The PDK used here is ASAP7 with modified .lib files: the timing, capacitance and power values were changed, while the .lef, .gds and wire RC files are unchanged. All results below are for the modified .lib, and differ from what the original PDK gives.

<file path="config.mk">
export PLATFORM = asap7
export DESIGN_NAME = ps2_scan_sequencer_flat
export DESIGN_NICKNAME = d
export VERILOG_FILES = /design/src/rtl/ps2_scan_sequencer_if.sv /design/src/rtl/ps2_scan_sequencer.sv /design/src/flat_wrapper.sv
export SDC_FILE = /design/constraint.sdc
export NUM_CORES = 1
export LEC_CHECK = 0
export BC_NLDM_LIB_FILES = /design/modified/asap7sc7p5t_AO_RVT_FF_nldm_211120.lib /design/modified/asap7sc7p5t_INVBUF_RVT_FF_nldm_220122.lib /design/modified/asap7sc7p5t_OA_RVT_FF_nldm_211120.lib /design/modified/asap7sc7p5t_SIMPLE_RVT_FF_nldm_211120.lib /design/modified/asap7sc7p5t_SEQ_RVT_FF_nldm_220123.lib
export BUFFER_PORTS_ARGS = -buffer_cell BUFx3_ASAP7_75t_R
export CAP_MARGIN = 20
export CORE_MARGIN = 1
export CORE_UTILIZATION = 55
export CORNER = BC
export DETAILED_ROUTE_END_ITERATION = 16
export PLACE_DENSITY = 0.81
export SKIP_CTS_REPAIR_TIMING = 1
export SLEW_MARGIN = 20
export SYNTH_ARGS = -nofsm -noshare
export SYNTH_HDL_FRONTEND = slang
export SYNTH_SLANG_ARGS = --single-unit
</file>
<file path="constraint.sdc">
# times in ps, capacitances in fF
create_clock -name clk -period 260 [get_ports clk]
set_input_delay 39 -clock clk [delete_from_list [all_inputs] [get_ports clk]]
set_output_delay 39 -clock clk [all_outputs]
set_load 1 [all_outputs]
</file>
<file path="src/rtl/ps2_scan_sequencer_if.sv">
// Receiver-side byte strobe and consumer-side key-event handshake for ps2_scan_sequencer.
// The slave modport is the sequencer and the master modport is its environment.
interface ps2_scan_sequencer_if;
  logic       rx_tick;
  logic [7:0] rx_byte;
  logic       rx_ok;
  logic       rx_en;
  logic       evt_valid;
  logic       evt_ready;
  logic [7:0] evt_code;
  logic       evt_ext;
  logic       evt_break;
  logic [7:0] err_cnt;

  modport slave (
    input  rx_tick, rx_byte, rx_ok, evt_ready,
    output rx_en, evt_valid, evt_code, evt_ext, evt_break, err_cnt
  );

  modport master (
    output rx_tick, rx_byte, rx_ok, evt_ready,
    input  rx_en, evt_valid, evt_code, evt_ext, evt_break, err_cnt
  );
endinterface

</file>
<file path="src/rtl/ps2_scan_sequencer.sv">
// PS/2 scan-code sequencer: E0/F0 prefix FSM, show-ahead event FIFO, receiver gating, error count.
// Optional PS2_SEQ_TYPEMATIC_FILTER_EN suppresses repeated make events of the held key.
module ps2_scan_sequencer #(
  parameter int unsigned FIFO_DEPTH  = 4,
  parameter int unsigned TIMEOUT_CYC = 50000
) (
  input logic                 clk,
  input logic                 rst,
  ps2_scan_sequencer_if.slave bus
);

  localparam int unsigned PTR_W = (FIFO_DEPTH > 1) ? $clog2(FIFO_DEPTH) : 1;
  localparam int unsigned CNT_W = PTR_W + 1;
  localparam int unsigned TMO_W = (TIMEOUT_CYC > 1) ? $clog2(TIMEOUT_CYC) : 1;
  localparam logic [TMO_W-1:0] TMO_LAST = TMO_W'(TIMEOUT_CYC - 1);
  localparam logic [CNT_W-1:0] CNT_FULL = CNT_W'(FIFO_DEPTH);
  localparam logic [CNT_W-1:0] CNT_HIWM = CNT_W'(FIFO_DEPTH - 1);

  typedef struct packed {
    logic [7:0] code;
    logic       ext;
    logic       brk;
  } evt_t;

  typedef enum logic [1:0] {IDLE, GOT_E0, GOT_F0, GOT_E0F0} state_e;

  state_e           state_q, state_d;
  logic [TMO_W-1:0] tmo_q, tmo_d;
  logic [7:0]       err_q, err_d;
  evt_t             mem_q [FIFO_DEPTH];
  evt_t             mem_d [FIFO_DEPTH];
  logic [PTR_W-1:0] wr_ptr_q, wr_ptr_d, rd_ptr_q, rd_ptr_d;
  logic [CNT_W-1:0] count_q, count_d;
  evt_t             head_q, head_d;
  logic [8:0]       held_q, held_d;
  logic             held_vld_q, held_vld_d;

  logic push_req, push_en, pop, err_inc;
  evt_t push_evt;
  logic is_e0, is_f0;

  assign is_e0 = (bus.rx_byte == 8'hE0);
  assign is_f0 = (bus.rx_byte == 8'hF0);

  // Next-state: prefix FSM, timeout, typematic filter, FIFO bookkeeping and error count
  always_comb begin
    state_d    = state_q;
    tmo_d      = tmo_q;
    push_req   = 1'b0;
    push_evt   = '0;
    err_inc    = 1'b0;
    held_d     = held_q;
    held_vld_d = held_vld_q;

    if (bus.rx_tick) begin
      tmo_d = '0;
      if (!bus.rx_ok) begin
        err_inc = 1'b1;
        state_d = IDLE;
      end else begin
        case (state_q)
          IDLE: begin
            if (is_e0)                                          state_d = GOT_E0;
            else if (is_f0)                                     state_d = GOT_F0;
            else if (bus.rx_byte == 8'h00 || bus.rx_byte == 8'hFF) err_inc = 1'b1;
            else begin
              push_req = 1'b1;
              push_evt = '{code: bus.rx_byte, ext: 1'b0, brk: 1'b0};
            end
          end
          GOT_E0: begin
            if (is_f0)      state_d = GOT_E0F0;
            else if (!is_e0) begin
              push_req = 1'b1;
              push_evt = '{code: bus.rx_byte, ext: 1'b1, brk: 1'b0};
              state_d  = IDLE;
            end
          end
          GOT_F0, GOT_E0F0: begin
            state_d = IDLE;
            if (is_e0 || is_f0) err_inc = 1'b1;
            else begin
              push_req = 1'b1;
              push_evt = '{code: bus.rx_byte, ext: (state_q == GOT_E0F0), brk: 1'b1};
            end
          end
          default: state_d = IDLE;
        endcase
      end
    end else if (state_q != IDLE) begin
      // A stalled prefix is abandoned so the next byte starts a fresh sequence
      if (tmo_q == TMO_LAST) begin
        state_d = IDLE;
        tmo_d   = '0;
        err_inc = 1'b1;
      end else begin
        tmo_d = tmo_q + TMO_W'(1);
      end
    end

`ifdef PS2_SEQ_TYPEMATIC_FILTER_EN
    if (push_req) begin
      if (!push_evt.brk) begin
        if (held_vld_q && held_q == {push_evt.code, push_evt.ext}) begin
          push_req = 1'b0;
        end else begin
          held_d     = {push_evt.code, push_evt.ext};
          held_vld_d = 1'b1;
        end
      end else if (held_vld_q && held_q == {push_evt.code, push_evt.ext}) begin
        held_vld_d = 1'b0;
      end
    end
`endif

    pop     = (count_q != '0) && bus.evt_ready;
    push_en = push_req && ((count_q != CNT_FULL) || pop);
    if (push_req && !push_en) err_inc = 1'b1;

    mem_d = mem_q;
    if (push_en) mem_d[wr_ptr_q] = push_evt;
    wr_ptr_d = push_en ? wr_ptr_q + PTR_W'(1) : wr_ptr_q;
    rd_ptr_d = pop ? rd_ptr_q + PTR_W'(1) : rd_ptr_q;

    count_d = count_q;
    if (push_en && !pop)      count_d = count_q + CNT_W'(1);
    else if (!push_en && pop) count_d = count_q - CNT_W'(1);

    // Head register gives show-ahead output and holds last fields while empty
    head_d = head_q;
    if (count_d != '0) head_d = mem_d[rd_ptr_d];

    err_d = (err_inc && err_q != 8'hFF) ? err_q + 8'd1 : err_q;
  end

  always_ff @(posedge clk or negedge rst) begin
    if (!rst) begin
      state_q    <= IDLE;
      tmo_q      <= '0;
      err_q      <= '0;
      mem_q      <= '{default: '0};
      wr_ptr_q   <= '0;
      rd_ptr_q   <= '0;
      count_q    <= '0;
      head_q     <= '0;
      held_q     <= '0;
      held_vld_q <= 1'b0;
    end else begin
      state_q    <= state_d;
      tmo_q      <= tmo_d;
      err_q      <= err_d;
      mem_q      <= mem_d;
      wr_ptr_q   <= wr_ptr_d;
      rd_ptr_q   <= rd_ptr_d;
      count_q    <= count_d;
      head_q     <= head_d;
      held_q     <= held_d;
      held_vld_q <= held_vld_d;
    end
  end

  // One slot stays free for a frame the receiver may already be shifting in
  assign bus.rx_en     = (count_q < CNT_HIWM);
  assign bus.evt_valid = (count_q != '0);
  assign bus.evt_code  = head_q.code;
  assign bus.evt_ext   = head_q.ext;
  assign bus.evt_break = head_q.brk;
  assign bus.err_cnt   = err_q;

endmodule

</file>
<file path="src/flat_wrapper.sv">
// flat-port wrapper written by rule: the top's interface ports become plain ports
module ps2_scan_sequencer_flat 
#(
  parameter int unsigned FIFO_DEPTH  = 4,
  parameter int unsigned TIMEOUT_CYC = 50000
)
  (clk, rst, bus_rx_tick, bus_rx_byte, bus_rx_ok, bus_evt_ready, bus_rx_en, bus_evt_valid, bus_evt_code, bus_evt_ext, bus_evt_break, bus_err_cnt);
  ps2_scan_sequencer_if bus_i ();
  input logic clk;
  input logic rst;
  input wire logic [$bits(bus_i.rx_tick)-1:0] bus_rx_tick;
  input wire logic [$bits(bus_i.rx_byte)-1:0] bus_rx_byte;
  input wire logic [$bits(bus_i.rx_ok)-1:0] bus_rx_ok;
  input wire logic [$bits(bus_i.evt_ready)-1:0] bus_evt_ready;
  output wire logic [$bits(bus_i.rx_en)-1:0] bus_rx_en;
  output wire logic [$bits(bus_i.evt_valid)-1:0] bus_evt_valid;
  output wire logic [$bits(bus_i.evt_code)-1:0] bus_evt_code;
  output wire logic [$bits(bus_i.evt_ext)-1:0] bus_evt_ext;
  output wire logic [$bits(bus_i.evt_break)-1:0] bus_evt_break;
  output wire logic [$bits(bus_i.err_cnt)-1:0] bus_err_cnt;
  assign bus_i.rx_tick = bus_rx_tick;
  assign bus_i.rx_byte = bus_rx_byte;
  assign bus_i.rx_ok = bus_rx_ok;
  assign bus_i.evt_ready = bus_evt_ready;
  assign bus_rx_en = bus_i.rx_en;
  assign bus_evt_valid = bus_i.evt_valid;
  assign bus_evt_code = bus_i.evt_code;
  assign bus_evt_ext = bus_i.evt_ext;
  assign bus_evt_break = bus_i.evt_break;
  assign bus_err_cnt = bus_i.err_cnt;
  ps2_scan_sequencer #(.FIFO_DEPTH(FIFO_DEPTH), .TIMEOUT_CYC(TIMEOUT_CYC)) u_core (.clk(clk), .rst(rst), .bus(bus_i));
endmodule
</file>
<file path="asap7_excerpts/config.mk">
# From asap7/config.mk (excerpt)
# A value set with ?= is a default, which the design's own settings replace.
export DONT_USE_CELLS          = *x1p*_ASAP7* *xp*_ASAP7*
export DONT_USE_CELLS          += SDF* ICG*
export MIN_ROUTING_LAYER       ?= M2
export MIN_CLK_ROUTING_LAYER   ?= M4
export MAX_ROUTING_LAYER       ?= M7
</file>
<file path="asap7_excerpts/tech.lef">
# From asap7/lef/asap7_tech_1x_201209.lef (excerpt)
LAYER M1
  TYPE ROUTING ;
  DIRECTION VERTICAL ;
  PITCH 0.036 ;
  WIDTH 0.018 ;
END M1
LAYER M2
  TYPE ROUTING ;
  DIRECTION HORIZONTAL ;
  WIDTH 0.018 ;
  PITCH 0.045 0.036 ;
END M2
LAYER M3
  TYPE ROUTING ;
  DIRECTION VERTICAL ;
  PITCH 0.036 ;
  WIDTH 0.018 ;
END M3
LAYER M4
  TYPE ROUTING ;
  DIRECTION HORIZONTAL ;
  PITCH 0.048 ;
  WIDTH 0.024 ;
END M4
LAYER M5
  TYPE ROUTING ;
  DIRECTION VERTICAL ;
  PITCH 0.048 ;
  WIDTH 0.024 ;
END M5
LAYER M6
  TYPE ROUTING ;
  DIRECTION HORIZONTAL ;
  PITCH 0.064 ;
  WIDTH 0.032 ;
END M6
LAYER M7
  TYPE ROUTING ;
  DIRECTION VERTICAL ;
  PITCH 0.064 ;
  WIDTH 0.032 ;
  TYPE ROUTING ;
  DIRECTION VERTICAL ;
END M7
# From asap7/lef/asap7sc7p5t_28_R_1x_220121a.lef (excerpt)
SITE asap7sc7p5t
  CLASS CORE ;
  SIZE 0.054 BY 0.270 ;
END asap7sc7p5t
</file>
<file path="asap7_excerpts/setRC.tcl">
# From asap7/setRC.tcl (excerpt)
# Resistance in kohm and capacitance in fF, per um of wire. Final timing uses extracted values instead.
set_layer_rc -layer M2 -resistance 4.62311E-02 -capacitance 1.84542E-01
set_layer_rc -layer M3 -resistance 3.63251E-02 -capacitance 1.53955E-01
set_layer_rc -layer M4 -resistance 2.03083E-02 -capacitance 1.89434E-01
set_layer_rc -layer M5 -resistance 1.93005E-02 -capacitance 1.71593E-01
set_layer_rc -layer M6 -resistance 1.18619E-02 -capacitance 1.76146E-01
set_layer_rc -layer M7 -resistance 1.25311E-02 -capacitance 1.47030E-01
set_wire_rc -signal -resistance 3.23151E-02 -capacitance 1.73323E-01
set_wire_rc -clock -resistance 5.13971E-02 -capacitance 1.44549E-01
</file>
<file path="asap7_excerpts/modified/cells.lib">
/* modified .lib (not the original values) */
/* An excerpt, not the whole library; the values are the modified ones that the flow read. Cells:
   for some kinds of gate, the type with the most instances after synthesis of the first run. Some
   cells of the worst setup path after layout of the first run are included. Some of that path's
   arcs have their delay table, with only the index points near the path's slews and loads. Of an
   arc's conditions, only those that set its delay on the path are kept. The other tables are
   samples, cut to their first index points. Units and nominal conditions, the same in each file,
   are given once. Everything else is left out. */
/* /design/modified/asap7sc7p5t_AO_RVT_FF_nldm_211120.lib (modified) */
library (asap7sc7p5t_AO_RVT_FF_nldm_211120) {
  delay_model : table_lookup;
  capacitive_load_unit (1,ff);
  leakage_power_unit : "1pW";
  time_unit : "1ps";
  voltage_unit : "1V";
  nom_voltage : 0.77;
  lu_table_template (delay_template_7x7_x1) {
    variable_1 : input_net_transition;
    variable_2 : total_output_net_capacitance;
  }
  power_lut_template (power_template_7x7_x1) {
    variable_1 : input_transition_time;
    variable_2 : total_output_net_capacitance;
  }
  cell (AO21x1_ASAP7_75t_R) {
    area : 0.08748;
    leakage_power () {
      value : 83.6554;
    }
    pin (Y) {
      direction : output;
      function : "(A1 * A2) + (B)";
      internal_power () {
        related_pin : "B";
        when : "(!A1 * !A2)";
        rise_power (power_template_7x7_x1) {
          index_1 ("5, 10, 20");
          index_2 ("0.72, 1.44");
          values ( \
            "0.181862, 0.190418", \
            "0.17313, 0.18017", \
            "0.168017, 0.174398" \
          );
        }
      }
    }
    pin (A1) {
      direction : input;
      capacitance : 0.576607;
      rise_capacitance : 0.576607;
      fall_capacitance : 0.568785;
    }
    pin (A2) {
      direction : input;
      capacitance : 0.589781;
      rise_capacitance : 0.589781;
      fall_capacitance : 0.589621;
    }
    pin (B) {
      direction : input;
      capacitance : 0.590051;
      rise_capacitance : 0.582941;
      fall_capacitance : 0.590051;
    }
  }
  cell (AOI221x1_ASAP7_75t_R) {
    area : 0.20412;
    pin (Y) {
      direction : output;
      function : "(!A1 * !B1 * !C) + (!A1 * !B2 * !C) + (!A2 * !B1 * !C) + (!A2 * !B2 * !C)";
      timing () {
        related_pin : "C";
        timing_sense : negative_unate;
        timing_type : combinational;
        when : "(A1 * !A2 * B1 * !B2)";
        cell_rise (delay_template_7x7_x1) {
          index_1 ("5, 10, 20");
          index_2 ("0.72, 1.44, 2.88");
          values ( \
            "7.72626, 10.0782, 14.7588", \
            "8.84433, 11.24, 15.9432", \
            "11.013, 13.7182, 18.4109" \
          );
        }
      }
    }
    pin (A1) {
      direction : input;
      capacitance : 0.907367;
      rise_capacitance : 0.8915;
      fall_capacitance : 0.907367;
    }
    pin (A2) {
      direction : input;
      capacitance : 0.864629;
      rise_capacitance : 0.855348;
      fall_capacitance : 0.864629;
    }
    pin (B1) {
      direction : input;
      capacitance : 0.909594;
      rise_capacitance : 0.895096;
      fall_capacitance : 0.909594;
    }
    pin (B2) {
      direction : input;
      capacitance : 0.871594;
      rise_capacitance : 0.862992;
      fall_capacitance : 0.871594;
    }
    pin (C) {
      direction : input;
      capacitance : 0.886607;
      rise_capacitance : 0.886607;
      fall_capacitance : 0.885514;
    }
  }
}
/* /design/modified/asap7sc7p5t_INVBUF_RVT_FF_nldm_220122.lib (modified) */
library (asap7sc7p5t_INVBUF_RVT_FF_nldm_211120) {
  lu_table_template (delay_template_7x7_x1) {
    variable_1 : input_net_transition;
    variable_2 : total_output_net_capacitance;
  }
  cell (BUFx2_ASAP7_75t_R) {
    area : 0.0729;
    leakage_power () {
      value : 63.4944;
    }
    pin (Y) {
      direction : output;
      function : "A";
      timing () {
        related_pin : "A";
        timing_sense : positive_unate;
        timing_type : combinational;
        cell_rise (delay_template_7x7_x1) {
          index_1 ("5, 10, 20");
          index_2 ("1.44, 2.88");
          values ( \
            "10.1381, 11.9652", \
            "11.3563, 13.1787", \
            "13.5151, 15.3262" \
          );
        }
      }
    }
    pin (A) {
      direction : input;
      capacitance : 0.490486;
      rise_capacitance : 0.490486;
      fall_capacitance : 0.4902;
    }
  }
  cell (INVx1_ASAP7_75t_R) {
    area : 0.04374;
    leakage_power () {
      value : 34.5732;
    }
    pin (Y) {
      direction : output;
      function : "!A";
      timing () {
        related_pin : "A";
        timing_sense : negative_unate;
        timing_type : combinational;
        cell_rise (delay_template_7x7_x1) {
          index_1 ("40, 80, 160");
          index_2 ("0.72, 1.44");
          values ( \
            "9.15025, 12.1551", \
            "12.2986, 16.4243", \
            "16.8846, 22.3612" \
          );
        }
      }
    }
    pin (A) {
      direction : input;
      capacitance : 0.608507;
      rise_capacitance : 0.608473;
      fall_capacitance : 0.608507;
    }
  }
}
/* /design/modified/asap7sc7p5t_OA_RVT_FF_nldm_211120.lib (modified) */
library (asap7sc7p5t_OA_RVT_FF_nldm_211120) {
  lu_table_template (delay_template_7x7_x1) {
    variable_1 : input_net_transition;
    variable_2 : total_output_net_capacitance;
  }
  power_lut_template (power_template_7x7_x1) {
    variable_1 : input_transition_time;
    variable_2 : total_output_net_capacitance;
  }
  cell (OA211x2_ASAP7_75t_R) {
    area : 0.11664;
    pin (Y) {
      direction : output;
      function : "(A1 * B * C) + (A2 * B * C)";
      timing () {
        related_pin : "A2";
        timing_sense : positive_unate;
        timing_type : combinational;
        cell_fall (delay_template_7x7_x1) {
          index_1 ("20, 40");
          index_2 ("1.44, 2.88, 5.76");
          values ( \
            "31.1415, 34.4016, 39.6687", \
            "37.7381, 40.9715, 46.266" \
          );
        }
      }
    }
    pin (A1) {
      direction : input;
      capacitance : 0.449168;
      rise_capacitance : 0.44541;
      fall_capacitance : 0.449168;
    }
    pin (A2) {
      direction : input;
      capacitance : 0.473448;
      rise_capacitance : 0.473156;
      fall_capacitance : 0.473448;
    }
    pin (B) {
      direction : input;
      capacitance : 0.362724;
      rise_capacitance : 0.362724;
      fall_capacitance : 0.357142;
    }
    pin (C) {
      direction : input;
      capacitance : 0.371227;
      rise_capacitance : 0.371227;
      fall_capacitance : 0.364488;
    }
  }
  cell (OA21x2_ASAP7_75t_R) {
    area : 0.10206;
    leakage_power () {
      value : 158.647;
    }
    pin (Y) {
      direction : output;
      function : "(A1 * B) + (A2 * B)";
      internal_power () {
        related_pin : "B";
        when : "(!A1 * A2)";
        rise_power (power_template_7x7_x1) {
          index_1 ("5, 10, 20");
          index_2 ("1.44, 2.88, 5.76");
          values ( \
            "0.347127, 0.363191, 0.381092", \
            "0.337694, 0.352693, 0.371545", \
            "0.330091, 0.340823, 0.347435" \
          );
        }
      }
    }
    pin (A1) {
      direction : input;
      capacitance : 0.513236;
      rise_capacitance : 0.5064;
      fall_capacitance : 0.513236;
    }
    pin (A2) {
      direction : input;
      capacitance : 0.538247;
      rise_capacitance : 0.538247;
      fall_capacitance : 0.538189;
    }
    pin (B) {
      direction : input;
      capacitance : 0.528146;
      rise_capacitance : 0.528146;
      fall_capacitance : 0.522279;
    }
  }
}
/* /design/modified/asap7sc7p5t_SIMPLE_RVT_FF_nldm_211120.lib (modified) */
library (asap7sc7p5t_SIMPLE_RVT_FF_nldm_250407) {
  lu_table_template (delay_template_7x7) {
    variable_1 : input_net_transition;
    variable_2 : total_output_net_capacitance;
  }
  cell (AND3x1_ASAP7_75t_R) {
    area : 0.08748;
    cell_leakage_power : 47.7169;
    leakage_power () {
      value : 47.7169;
    }
    pin (Y) {
      direction : output;
      function : "(A * B * C)";
    }
    pin (A) {
      direction : input;
      capacitance : 0.542257;
      rise_capacitance : 0.54151;
      fall_capacitance : 0.542257;
    }
    pin (B) {
      direction : input;
      capacitance : 0.508331;
      rise_capacitance : 0.508331;
      fall_capacitance : 0.499059;
    }
    pin (C) {
      direction : input;
      capacitance : 0.535696;
      rise_capacitance : 0.535696;
      fall_capacitance : 0.525787;
    }
  }
  cell (AND4x1_ASAP7_75t_R) {
    area : 0.10206;
    pin (Y) {
      direction : output;
      function : "(A * B * C * D)";
      timing () {
        related_pin : "D";
        timing_sense : positive_unate;
        timing_type : combinational;
        cell_rise (delay_template_7x7) {
          index_1 ("10, 20");
          index_2 ("5.76, 11.52");
          values ( \
            "44.3773, 62.3976", \
            "45.5835, 63.6004" \
          );
        }
      }
    }
    pin (A) {
      direction : input;
      capacitance : 0.5458;
      rise_capacitance : 0.544802;
      fall_capacitance : 0.5458;
    }
    pin (B) {
      direction : input;
      capacitance : 0.509503;
      rise_capacitance : 0.509503;
      fall_capacitance : 0.500752;
    }
    pin (C) {
      direction : input;
      capacitance : 0.508052;
      rise_capacitance : 0.508052;
      fall_capacitance : 0.498525;
    }
    pin (D) {
      direction : input;
      capacitance : 0.522946;
      rise_capacitance : 0.522946;
      fall_capacitance : 0.512814;
    }
  }
  cell (NAND2x1_ASAP7_75t_R) {
    area : 0.08748;
    cell_leakage_power : 67.9112;
    leakage_power () {
      value : 67.9112;
    }
    pin (Y) {
      direction : output;
      function : "(!A) + (!B)";
      timing () {
        related_pin : "B";
        timing_sense : negative_unate;
        timing_type : combinational;
        cell_fall (delay_template_7x7) {
          index_1 ("40, 80");
          index_2 ("5.76, 11.52, 23.04");
          values ( \
            "21.5633, 32.1268, 51.8478", \
            "27.4026, 41.1629, 62.4339" \
          );
        }
      }
    }
    pin (A) {
      direction : input;
      capacitance : 0.949502;
      rise_capacitance : 0.949502;
      fall_capacitance : 0.919873;
    }
    pin (B) {
      direction : input;
      capacitance : 0.950884;
      rise_capacitance : 0.949467;
      fall_capacitance : 0.950884;
    }
  }
  cell (NOR2x1_ASAP7_75t_R) {
    area : 0.08748;
    cell_leakage_power : 51.3776;
    leakage_power () {
      value : 51.3776;
    }
    pin (Y) {
      direction : output;
      function : "(!A * !B)";
      timing () {
        related_pin : "A";
        timing_sense : negative_unate;
        timing_type : combinational;
        cell_rise (delay_template_7x7) {
          index_1 ("5, 10");
          index_2 ("0.72, 1.44, 2.88");
          values ( \
            "6.52121, 8.33682, 11.8879", \
            "7.69256, 9.56612, 13.135" \
          );
        }
      }
    }
    pin (A) {
      direction : input;
      capacitance : 1.03497;
      rise_capacitance : 1.00011;
      fall_capacitance : 1.03497;
    }
    pin (B) {
      direction : input;
      capacitance : 1.04898;
      rise_capacitance : 1.04898;
      fall_capacitance : 1.04712;
    }
  }
  cell (OR4x1_ASAP7_75t_R) {
    area : 0.10206;
    cell_leakage_power : 95.6061;
    leakage_power () {
      value : 95.6061;
    }
    pin (Y) {
      direction : output;
      function : "(A) + (B) + (C) + (D)";
      timing () {
        related_pin : "A";
        timing_sense : positive_unate;
        timing_type : combinational;
        cell_rise (delay_template_7x7) {
          index_1 ("5, 10, 20");
          index_2 ("2.88, 5.76");
          values ( \
            "11.0725, 16.3222", \
            "12.0748, 17.3283", \
            "13.4948, 18.7666" \
          );
        }
      }
    }
    pin (A) {
      direction : input;
      capacitance : 0.676638;
      rise_capacitance : 0.676638;
      fall_capacitance : 0.675041;
    }
    pin (B) {
      direction : input;
      capacitance : 0.632054;
      rise_capacitance : 0.620208;
      fall_capacitance : 0.632054;
    }
    pin (C) {
      direction : input;
      capacitance : 0.630704;
      rise_capacitance : 0.617656;
      fall_capacitance : 0.630704;
    }
    pin (D) {
      direction : input;
      capacitance : 0.649356;
      rise_capacitance : 0.63517;
      fall_capacitance : 0.649356;
    }
  }
  cell (TIEHIx1_ASAP7_75t_R) {
    area : 0.04374;
    cell_leakage_power : 0.657283;
    leakage_power () {
      value : 0.657283;
    }
    pin (H) {
      direction : output;
      function : "1";
    }
  }
  cell (XNOR2x2_ASAP7_75t_R) {
    area : 0.16038;
    cell_leakage_power : 128.123;
    leakage_power () {
      value : 128.123;
    }
    pin (Y) {
      direction : output;
      function : "(A * B) + (!A * !B)";
      timing () {
        related_pin : "A";
        timing_sense : non_unate;
        timing_type : combinational;
        cell_rise (delay_template_7x7) {
          index_1 ("5, 10, 20");
          index_2 ("1.44, 2.88");
          values ( \
            "15.5515, 17.252", \
            "16.418, 18.1226", \
            "17.9347, 19.6371" \
          );
        }
      }
    }
    pin (A) {
      direction : input;
      capacitance : 0.822502;
      rise_capacitance : 0.817631;
      fall_capacitance : 0.822502;
    }
    pin (B) {
      direction : input;
      capacitance : 0.770898;
      rise_capacitance : 0.770898;
      fall_capacitance : 0.697845;
    }
  }
}
/* /design/modified/asap7sc7p5t_SEQ_RVT_FF_nldm_220123.lib (modified) */
library (asap7sc7p5t_SEQ_RVT_FF_nldm_220123) {
  lu_table_template (delay_template_7x7) {
    variable_1 : input_net_transition;
    variable_2 : total_output_net_capacitance;
  }
  power_lut_template (passive_power_template_7x1) {
    variable_1 : input_transition_time;
  }
  cell (DFFASRHQNx1_ASAP7_75t_R) {
    area : 0.37908;
    leakage_power () {
      value : 308.887;
    }
    pin (QN) {
      direction : output;
      function : "IQN";
      timing () {
        related_pin : "CLK";
        timing_sense : non_unate;
        timing_type : rising_edge;
        cell_fall (delay_template_7x7) {
          index_1 ("5, 10, 20, 40");
          index_2 ("2.88, 5.76");
          values ( \
            "46.7566, 56.3899", \
            "48.2945, 57.9249", \
            "51.0991, 60.73", \
            "55.2367, 64.8754" \
          );
        }
      }
    }
    pin (CLK) {
      direction : input;
      capacitance : 0.483026;
      rise_capacitance : 0.483026;
      fall_capacitance : 0.48284;
      internal_power () {
        when : "(!D * !RESETN * !SETN * !QN)";
        rise_power (passive_power_template_7x1) {
          index_1 ("5, 10");
          values ( \
            "0.63555, 0.626354" \
          );
        }
      }
    }
    pin (D) {
      direction : input;
      capacitance : 0.598492;
      rise_capacitance : 0.598492;
      fall_capacitance : 0.595691;
    }
    pin (RESETN) {
      direction : input;
      capacitance : 0.770793;
      rise_capacitance : 0.770793;
      fall_capacitance : 0.768291;
    }
    pin (SETN) {
      direction : input;
      capacitance : 1.11788;
      rise_capacitance : 1.11563;
      fall_capacitance : 1.11788;
    }
    ff (IQN,IQNN) {
      clear : "!SETN";
      clocked_on : "CLK";
      next_state : "!D";
      preset : "!RESETN";
    }
  }
}
</file>
The following results are with the modified .lib, not the original.
**Word level (Yosys, flattened, before mapping)**

Cells that the tools add are included.

- Bits in read-only memories: 0
- Flip-flop bits (word level): 83
- Latch bits: 0
- Bits in writable memories: 0
- Output and inout port bits: 20
- Memories: 0
- Word-level logic and storage cells: 115

- Equal/unequal tests: 11
- Div/mod/pow operators: 0
- Bitwise logic cells: 2
- Muxes and demuxes: 50
- Multiply operators: 0
- Shift operators: 0
- $lt $le $gt $ge: 4
- Reductions and logical operators: 21
- Add/subtract/negate cells: 6

Operator list:

| operator | number |
|---|---|
| 10-bit 2-to-1 mux | 11 |
| 16-bit 2-to-1 mux | 3 |
| 40-bit bitwise mux | 1 |
| 40-bit 2-to-1 mux | 1 |
| 10-bit one-hot mux with 3 select lines | 1 |
| 8-bit equality test (second input constant) | 3 |
| 10-bit binary-select mux with 2-bit select | 1 |
| 10-bit demux with 2-bit select | 1 |
| 2-bit 2-to-1 mux | 9 |
| 1-bit 2-to-1 mux | 17 |
| 16-bit by 1-bit adder with 16-bit output (second input constant) | 1 |
| 16-bit equality test (second input constant) | 1 |
| 8-bit by 1-bit adder with 8-bit output (second input constant) | 1 |
| 8-bit logical NOT | 1 |
| 8-bit != test (second input constant) | 1 |
| 1-bit logical AND | 7 |
| 3-bit >= comparator (second input constant) | 2 |
| 3-bit 2-to-1 mux | 2 |
| 2-bit NOT with 3-bit output | 2 |
| 2-bit one-hot mux with 3 select lines | 1 |
| 2-bit nonzero test | 3 |
| 3-bit nonzero test | 2 |
| 5-bit by 3-bit != test with 1-bit output (second input constant) | 1 |
| 5-bit != test (second input constant) | 1 |
| other kinds (15) | 20 |

**Longest topological paths before layout**

Gate-level depths: netlist of the first run.

- Depth after elaboration: 14
- Mapped depth: 11
- Gate-level depth less buffers: 8

**Worst setup path before layout of the first run**

No wires, ideal clock.

- Path type: input to register
- Start: input port bus_rx_byte[6]
- End: register u_core.head_q (netlist bit u_core.bus.evt_ext)
- Setup slack: 12.9 ps
- Buffers on the path: 2
- Data arrival time: 232.1 ps
- Data required time: 245.0 ps
- Stages: 9
- Path through: BUFx3 -> AND4x1 -> AND5x1 -> OAI21x1 -> BUFx4f -> AO21x1 -> OA211x2 -> AOI21x1 -> OA222x2

- Cells in the longest elaborated chain, start to end: 14
- Elaborated cells on any way between the ends: 35
- Classes of those cells: eq/ne: 3; mux: 24; reduce/logical: 8

Ends and longest elaborated chain:

| what | line | text |
|---|---|---|
| start: declaration | flat_wrapper.sv:12 | `input wire logic [$bits(bus_i.rx_byte)-1:0] bus_rx_byte;` |
| branches (longest 14 deep; another with 40-bit 2-to-1 mux) | n/a |  |
| end signal: assignment | ps2_scan_sequencer.sv:145 | `head_q <= '0;` |
| end signal: assignment | ps2_scan_sequencer.sv:156 | `head_q <= head_d;` |
| end: declaration | ps2_scan_sequencer.sv:34 | `evt_t head_q, head_d;` |

Parallel ways; which one is timed is not known. The select of a mux whose other input is x is not followed.
A chain may end at the register's enable or synchronous reset.

**Worst setup path after layout of the first run**

- Start: register u_core.count_q[1]
- End: register u_core.head_q (netlist bit u_core.bus.evt_code[1])

- Cells in the longest elaborated chain, start to end: 9
- Elaborated cells on any way between the ends: 20
- Classes of those cells: add/sub: 2; eq/ne: 1; mux: 7; bitwise: 1; reduce/logical: 9

Ends and longest elaborated chain:

| what | line | text |
|---|---|---|
| start: declaration | ps2_scan_sequencer.sv:33 | `logic [CNT_W-1:0] count_q, count_d;` |
| start signal: assignment | ps2_scan_sequencer.sv:155 | `count_q <= count_d;` |
| branches (longest 9 deep; another with 40-bit 2-to-1 mux) | n/a |  |

Parallel ways; which one is timed is not known. The select of a mux whose other input is x is not followed.

**Use of the excerpt's cells after synthesis of the first run**

Instances and area:

| cell | number | total area (µm²) |
|---|---|---|
| DFFASRHQNx1 | 83 | 31.464 |
| INVx1 | 59 | 2.581 |
| AO21x1 | 43 | 3.762 |
| NAND2x1 | 30 | 2.624 |
| OA21x2 | 26 | 2.654 |
| AND3x1 | 24 | 2.100 |
| BUFx2 | 23 | 1.677 |
| OA211x2 | 19 | 2.216 |
| OR4x1 | 14 | 1.429 |
| XNOR2x2 | 13 | 2.085 |
| NOR2x1 | 12 | 1.050 |
| AND4x1 | 6 | 0.612 |
| AOI221x1 | 3 | 0.612 |
| TIEHIx1 | 1 | 0.044 |
| types not in the excerpt (26) | 107 | 12.962 |
| total | 463 | 67.870 |

**Cell delays on the worst setup path of the routed design of the first run**

Loads are pin plus wire capacitance. Wire resistance can move a delay away from a plain table lookup.

- Path type: register to register
- Clock arrival at the launching flip-flop: 35.8 ps

Arcs:

| cell | pins | transitions | input wire delay (ps) | input slew (ps) | load (fF) | arc delay (ps) |
|---|---|---|---|---|---|---|
| DFFASRHQNx1 | CLK -> QN | rise -> fall | 0.0 | 15.3 | 5.33 | 57.6 |
| INVx1 | A -> Y | fall -> rise | 0.7 | 40.5 | 1.01 | 10.3 |
| OR4x1 | A -> Y | rise -> rise | 0.2 | 12.4 | 3.31 | 13.0 |
| AND4x1 | D -> Y | rise -> rise | 0.4 | 16.2 | 6.01 | 45.1 |
| NAND2x1 | B -> Y | rise -> fall | 1.1 | 49.6 | 7.38 | 25.7 |
| OA211x2 | A2 -> Y | fall -> fall | 1.1 | 38.4 | 0.58 | 35.3 |
| OA211x2 | A1 -> Y | fall -> fall | 0.0 | 10.7 | 0.97 | 26.5 |
| AOI221x1 | C -> Y | fall -> rise | 0.1 | 11.8 | 0.64 | 8.9 |

- Data arrival time: 261.8 ps
- Data required time: 282.0 ps
- Setup slack: 20.2 ps

The following results are with the modified .lib, not the original.
==> metrics.txt, run 1 <==
R2R depth 7; Slew Viols, Final 0; Layout fillers 593; DR vias 4829; dpl cells 656; Synth top cells by count 83 x DFFASRHQNx1, 59 x INVx1, 43 x AO21x1; Congestion Overflow GR 0; Clock transition at path regs 16 ps; Critical Path Source Type flop; worst vdd ir 22.5 mV; flops & latches, synth 83; Die Span X 13.1 microns; Synth Instances 463; post-layout worst setup margin 20.2 ps; critical path type reg2reg; # diodes 0; Synth-to-Final Area Change 15.7%; Clk Latency, worst-skew pair 37 ps; Worst EP required 282 ps; Yosys top cell by area DFFASRHQNx1; crit path DAT 262 ps; Final HPWL DP 964 microns; Die H 13.1 microns; clk root buf BUFx4; outcome completed; Initial Utilization 56.8%; share of cells above drive strength 1 29.1%; pwr/cell area 42300 nW/um^2; IO buf count 32; Power, Total 3.32 mW; crit-path max FO 10; CTS tree built; CTS H-tree depth 3; final core utilization 65.7%; largest net degree at the start of global routing 54; clock period minus worst slack 240 ps; Finished Layout Cells 672; maxcap violations 0; drt initial violations 139; DRC Markers 0; crit share post-route 92.2%; Die ar. 172 sq um; Core ar. 120 sq um; Routed Antenna Nets 0; routed wire length 1310 microns; sequential cell area fraction in the yosys report 46.4%; Routability Congestion 0.558; Ys Warns 1; Clock Skew 3.08 ps; worst hold-check path type in2async; Yosys cell types 40; normalized max-slew margin 78.1%; Final #Nets 600; pre-CTS setup slack 4.16 ps; Hold WS 0.581 ps; largest cells by area after synthesis DFFASRHQNx1 46%, AO21x1 5.5%, OA21x2 3.9%; clk sinks 83; kind of end point of the critical path flop; vias in the first global route 4476; Slew @ Worst Pin 70.1 ps; placed cell area 77.0 sq um; Post-synth top flop DFFASRHQNx1; drt pass-1 iters 4; Final TNS setup 0 ps; Final Cell Area 78.5 sq um; Post-Syn Area 67.9 sq um; top-count cell post-synth DFFASRHQNx1; global-route wire length before repair 2140 microns; share of the synthesized area in the top cell type 46.4%; Syn Area/Cell 0.147 sq um; drt wl/cell 1.94 microns; Leak 42.6 nW; total CTS buffers 9; IO Pins 33; Async S/R FF share, synth 100%; gr usage total 9.76%; RSZ-0062 raised after global routing no; Max Clk Rate 4170 MHz; Finish-stage setup viols 0; row count 40; DR vias/cell 7.19; CTS Buffer Depth 2; Final Hold Vio Count 0
-- cell usage in the layout, fill, tap and decap left out, drive strengths merged, types with 2 or more instances in the layout --
cell and n:
NAND2 30, AO21 45, AND2 18, OR4 14, AOI221 3, TIEHI 83, BUF 70, OA221 2
NOR2 12, OR2 7, AND4 6, OA22 2, AO222 3, OA211 19, AO221 6, INV 65
DFFASRHQN 83, AOI21 10, NOR3 2, XNOR2 14, OAI21 20, AO32 6, OA222 2, OA21 26
OR5 2, OR3 7, AND3 24, AOI211 2, NAND3 4
-- layout make-up --
type / instances / area, sq um / area share, %
clock buffer: 10 / 0.991 / 1.26
tap: 80 / 2.33 / 2.97
inverter: 59 / 2.58 / 3.29
sequential: 83 / 31.5 / 40.1
multi-input combinational: 291 / 31.4 / 40.0
timing repair buffer: 60 / 5.60 / 7.13
clock inverter: 6 / 0.496 / 0.632
tie: 83 / 3.63 / 4.62
-- metal layers --
metal / wire length, microns / GRT usage (%) / part of all wire, %
M7: 0 / 0 / 0
M6: 0 / 0 / 0
M5: 31 / 2.76 / 2.4
M4: 146 / 2.13 / 11
M3: 689 / 20.8 / 53
M2: 440 / 22.0 / 34
-- kinds of logic after synthesis --
family | after synthesis | synth area share (%)
XOR/XNOR | 15 | 3.57
AO/OA/AOI/OAI | 149 | 25.0
buffers and inverters | 88 | 7.30
other | 1 | 0.0644
flip-flops | 83 | 46.4
AND/OR/NAND/NOR | 127 | 17.7
-- sequential cells by signal, indices dropped and copies added (netlist names) --
register	cells
u_core.bus.err_cnt	8
u_core.tmo_q	16
u_core.rd_ptr_q	2
u_core.wr_ptr_q	2
u_core.mem_q	40
u_core.bus.evt_ext	1
u_core.bus.evt_break	1
u_core.bus.evt_code	8
u_core.count_q	3
u_core.state_q	2
-- report_power, final --
group          switching, mW  internal [mW]
Clock                  0.167          0.149
Combinational          0.518           1.01
Sequential             0.108           1.37
Total                  0.793           2.53
-- critical path: stages, from the launching register on --
cell and delay, ps:
DFFASRHQNx1 58, INVx1 10, OR4x1 13, AND4x1 45, NAND2x1 26, OA211x2 35, OA211x2 26, AOI221x1 9
-- path summary, 6_finish.rpt --
| kind | endpoint | start | slack (ps) |
|---|---|---|---|
| max | u_core.bus.evt_code[1] | u_core.count_q[1] | 20 |
| min | u_core.tmo_q[12] | rst | 0.6 |
| max reg2reg | u_core.bus.evt_code[1] | u_core.count_q[1] | 20 |
| min reg2reg | u_core.mem_q[0] | u_core.mem_q[0] | 36 |
| max in group asynchronous | u_core.mem_q[3] | rst | 212 |
| min in group clk | u_core.mem_q[25] | bus_rx_byte[3] | 13 |
No activity file was read; power rests on OpenSTA's default activity.
==> inputs of run 2 (changes only) <==
CELL_PAD_IN_SITES_DETAIL_PLACEMENT = 0   (was default)
CELL_PAD_IN_SITES_GLOBAL_PLACEMENT = 2   (was default)
CORE_UTILIZATION = 42   (was 55)
HOLD_SLACK_MARGIN = 5.0   (was default)
PLACE_DENSITY = 0.87   (was 0.81)
The following results are with the modified .lib, not the original.
==> metrics.txt, run 2 (synthesis gave the netlist of run 1 again) <==
outcome completed; Final #Nets 603; clk root buf BUFx4; worst hold-check path type in2reg; Slew Viols, Final 0; Clk Latency, worst-skew pair 37 ps; global-route wire length before repair 2230 microns; Power, Total 3.34 mW; Largest Register u_core.mem_q; Die Span X 14.7 microns; kind of end point of the critical path flop; largest net degree at the start of global routing 50; drt pass-1 iters 4; DR vias/cell 7.00; crit path DAT 258 ps; DR vias 4809; Routed Antenna Nets 0; worst path cell trace NAND3x1 -> NAND2x1 -> XNOR2x2 -> INVx1 -> AND3x1 -> OA21x2 -> OA211x2 -> AO221x1; Slew @ Worst Pin 75.2 ps; normalized max-slew margin 76.5%; Final HPWL DP 1020 microns; CTS tree built; CTS Buffer Depth 2; clk sinks 83; crit-path max FO 13; critical path type reg2reg; depth of the worst hold-timing path 3; worst vdd ir 8.04 mV; Hold WS 12.7 ps; Finish-stage setup viols 0; Routability Congestion 0.538; R2R depth 8; gr usage total 8.19%; Leak 42.7 nW; Initial Utilization 43.2%; drt initial violations 176; clock period minus worst slack 235 ps; # diodes 0; Congestion Overflow GR 0; Clock transition at path regs 15 ps; share of cells above drive strength 1 29.4%; IO Pins 33; Worst EP required 283 ps; Core ar. 157 sq um; maxcap violations 0; Regs by FF count u_core.mem_q: 40 flops, u_core.tmo_q: 16 flops; Final Hold Vio Count 0; row count 46; DRC Markers 0; max reg flops 40; Clock Skew 2.59 ps; pwr/cell area 42200 nW/um^2; total CTS buffers 9; vias in the first global route 4590; Final Cell Area 79.1 sq um; final core utilization 50.4%; Synth-to-Final Area Change 16.5%; Critical Path Source Type flop; top cell family by delay on the critical path simple AND/OR/NAND/NOR gates; Final TNS setup 0 ps; crit share post-route 90.4%; routed wire length 1390 microns; CP max stage delay 57 ps; Die H 14.7 microns; Crit. path cell count 8; crit path buf inv count 1; commonest cells after routing, fill and taps aside 83 x DFFASRHQNx1, 83 x TIEHIx1, 59 x INVx1, 59 x BUFx3, 43 x AO21x1; IO buf count 32; slowest cell on the critical path DFFASRHQNx1; Max Clk Rate 4250 MHz; CTS H-tree depth 3; RSZ-0062 raised after global routing no; placed cell area 77.5 sq um; drt wl/cell 2.03 microns; Die ar. 216 sq um
==> run 2: tightest hold or removal path: cells and delay by family <==
family / cells / cell delay (ps)
buffers and inverters: 1 / 10
AND/OR/NAND/NOR: 2 / 13
==> run 2: final cells by class <==
class	count	area, sq um
sequential	83	31.5
tap	92	2.68
multi-input combinational	291	31.4
fill	873	77.8
clock inverter	6	0.496
timing repair buffer	63	5.85
inverter	59	2.58
tie	83	3.63
clock buffer	10	0.991
==> run 2: routing by layer <==
| layer | wire length, microns | GRT usage, % | up-vias |
|---|---|---|---|
| M2 | 542 | 17.9 | 2808 |
| M6 | 0 | 0 | 0 |
| M1 | - | - | 1783 |
| M3 | 727 | 17.4 | 187 |
| M7 | 0 | 0 | - |
| M4 | 86 | 1.82 | 31 |
| M5 | 37 | 2.70 | 0 |
==> run 2: final timing paths <==
kind	start	endpoint	slack [ps]
worst min-delay path	bus_rx_byte[1]	u_core.mem_q[23]	13
min in group asynchronous	rst	u_core.tmo_q[14]	13
max in group asynchronous	rst	u_core.mem_q[33]	196
worst min register to register	u_core.mem_q[0]	u_core.mem_q[0]	36
worst max-delay path	u_core.count_q[2]	u_core.bus.evt_code[6]	25
worst max register to register	u_core.count_q[2]	u_core.bus.evt_code[6]	25
==> run 2: power by group <==
part | total [mW] | switching, mW | internal, mW
clock network | 0.317 | 0.168 | 0.149
registers | 1.48 | 0.107 | 1.37
logic | 1.54 | 0.520 | 1.02
total | 3.34 | 0.794 | 2.54
==> run 2: through the flow <==
step / instances / worst slack (ps)
3_3_place_gp: 669 / 2.96
2_1_floorplan: 545 / 12.9
3_5_place_dp: 670 / 1.48
6_report: 687 / 24.9
5_1_grt: 687 / 16.1
4_1_cts: 686 / 25.1
==> inputs of run 3 (changes only) <==
SETUP_SLACK_MARGIN = 50.0   (was default)
The following results are with the modified .lib, not the original.
==> metrics.txt, run 3 (synthesis gave the netlist of run 1 again) <==
outcome completed; Die H 14.7 microns; footprint of the multi-input gates 32.7 sq um; Finish-stage setup viols 0; Routed Antenna Nets 0; Power, Total 3.55 mW; global-route wire length before repair 2250 microns; maxcap violations 0; Clock transition at path regs 16 ps; post-layout worst setup margin 43.4 ps; Max Clk Rate 4620 MHz; kind of end point of the critical path flop; gr usage total 8.23%; Layout fillers 837; vias in the first global route 4494; Pint 2.71 mW; Slew @ Worst Pin 95.2 ps; IO Pins 33; share of cells above drive strength 1 36.9%; CTS tree built; Die ar. 216 sq um; clk sinks 83; drt initial violations 140; worst hold-check path type in2reg; Final #Nets 648; Synth-to-Final Area Change 24.8%; Die Span X 14.7 microns; pre-CTS setup slack 9.79 ps; Final Hold Vio Count 0; IO buf count 32; RSZ-0062 raised after global routing yes; Finished Layout Cells 732; Regs by FF count u_core.mem_q: 40 flops, u_core.tmo_q: 16 flops; storage element area 31.5 sq um; largest net degree at the start of global routing 46; CTS H-tree depth 3; CTS Buffer Depth 2; # diodes 0; DR vias 5011; Clk Latency, worst-skew pair 37 ps; clk root buf BUFx4; drt wl/cell 2.01 microns; worst path cell trace BUFx3 -> AND4x1 -> AND5x2 -> OAI21x1 -> BUFx10 -> BUFx4f -> AND3x4 -> OA21x2 -> OA211x2 -> AO221x1; Clock Skew 2.43 ps; routed wire length 1470 microns; pwr/cell area 41900 nW/um^2; Leak 47.5 nW; clock period minus worst slack 217 ps; DRC Markers 0; Final HPWL DP 1040 microns; Initial Utilization 43.2%; Psw 0.834 mW; Critical Path Source Type primary input; crit-path max FO 30; normalized max-slew margin 70.2%; Hold WS 11.7 ps; Core ar. 157 sq um; Gate power share 49.2%; Largest Register u_core.mem_q; slowest cell on the critical path AND5x2; row count 46; total CTS buffers 9; Congestion Overflow GR 0; drt pass-1 iters 4; DR vias/cell 6.85; Final TNS setup 0 ps; critical path type in2reg; crit path DAT 248 ps; commonest cells after routing, fill and taps aside 94 x BUFx3, 83 x DFFASRHQNx1, 83 x TIEHIx1, 57 x INVx1, 43 x AO21x1; dpl cells 671; Routability Congestion 0.538; Reg power frac 41.7%; Clk pwr share 9.1%; CP max stage delay 30 ps; switching share of power 23.5%; crit share post-route 83.3%; worst vdd ir 7.75 mV; max reg flops 40; commonest non-fill, non-tap cell in the layout BUFx3; Worst EP required 292 ps; Slew Viols, Final 0
## run 3: through the flow
| stage | utilization, % | instance area, sq um |
|---|---|---|
| 3_5_place_dp | 49.6 | 77.9 |
| 2_1_floorplan | - | 72.3 |
| 6_report | 54.0 | 84.7 |
| 4_1_cts | 50.6 | 79.4 |
| 5_1_grt | 54.0 | 84.7 |
| 3_3_place_gp | 49.4 | 77.6 |
## run 3: area by class of cell
type,count,area share [%]
clock buffers,12,1.39
clock inverters,4,0.361
inverters,59,3.10
multi-input cells,293,38.7
flip-flops and latches,83,37.1
well taps,92,3.17
tie cells,83,4.29
repair buffers,106,11.9
## run 3: critical path, delay by kind of cell
family	cells	cell delay (ps)
buf+inv	3	45
simple gates	3	81
compound gates	4	75
## run 3: per-layer routing
layer	global-route usage (%)	up-vias	wire length, microns
M1	-	1873	-
M2	18.2	2837	541
M4	1.63	36	113
M3	17.5	265	778
M5	2.61	0	38
M6	0	0	0
M7	0	-	0
## run 3: final timing paths
| kind | depth (start not counted) | startpoint | endpoint | slack, ps |
|---|---|---|---|---|
| max in group asynchronous | 3 | rst | u_core.mem_q[22] | 186 |
| worst max register to register | 8 | u_core.state_q[1] | u_core.bus.evt_code[6] | 45 |
| worst max-delay path | 10 | bus_rx_byte[4] | u_core.bus.evt_code[6] | 43 |
| worst min-delay path | 3 | bus_rx_byte[1] | u_core.mem_q[23] | 12 |
| min in group asynchronous | 2 | rst | u_core.tmo_q[8] | 13 |
| worst min register to register | 1 | u_core.mem_q[31] | u_core.mem_q[31] | 36 |
## run 3: power by group through the flow
stage          Combinational (mW)  Clock [mW]  Sequential [mW]
2_1_floorplan                1.28           0             1.49
3_3_place_gp                 1.52           0             1.51
3_5_place_dp                 1.53           0             1.51
4_1_cts                      1.53       0.328             1.49
5_1_grt                      1.80       0.341             1.49
6_report                     1.74       0.322             1.48
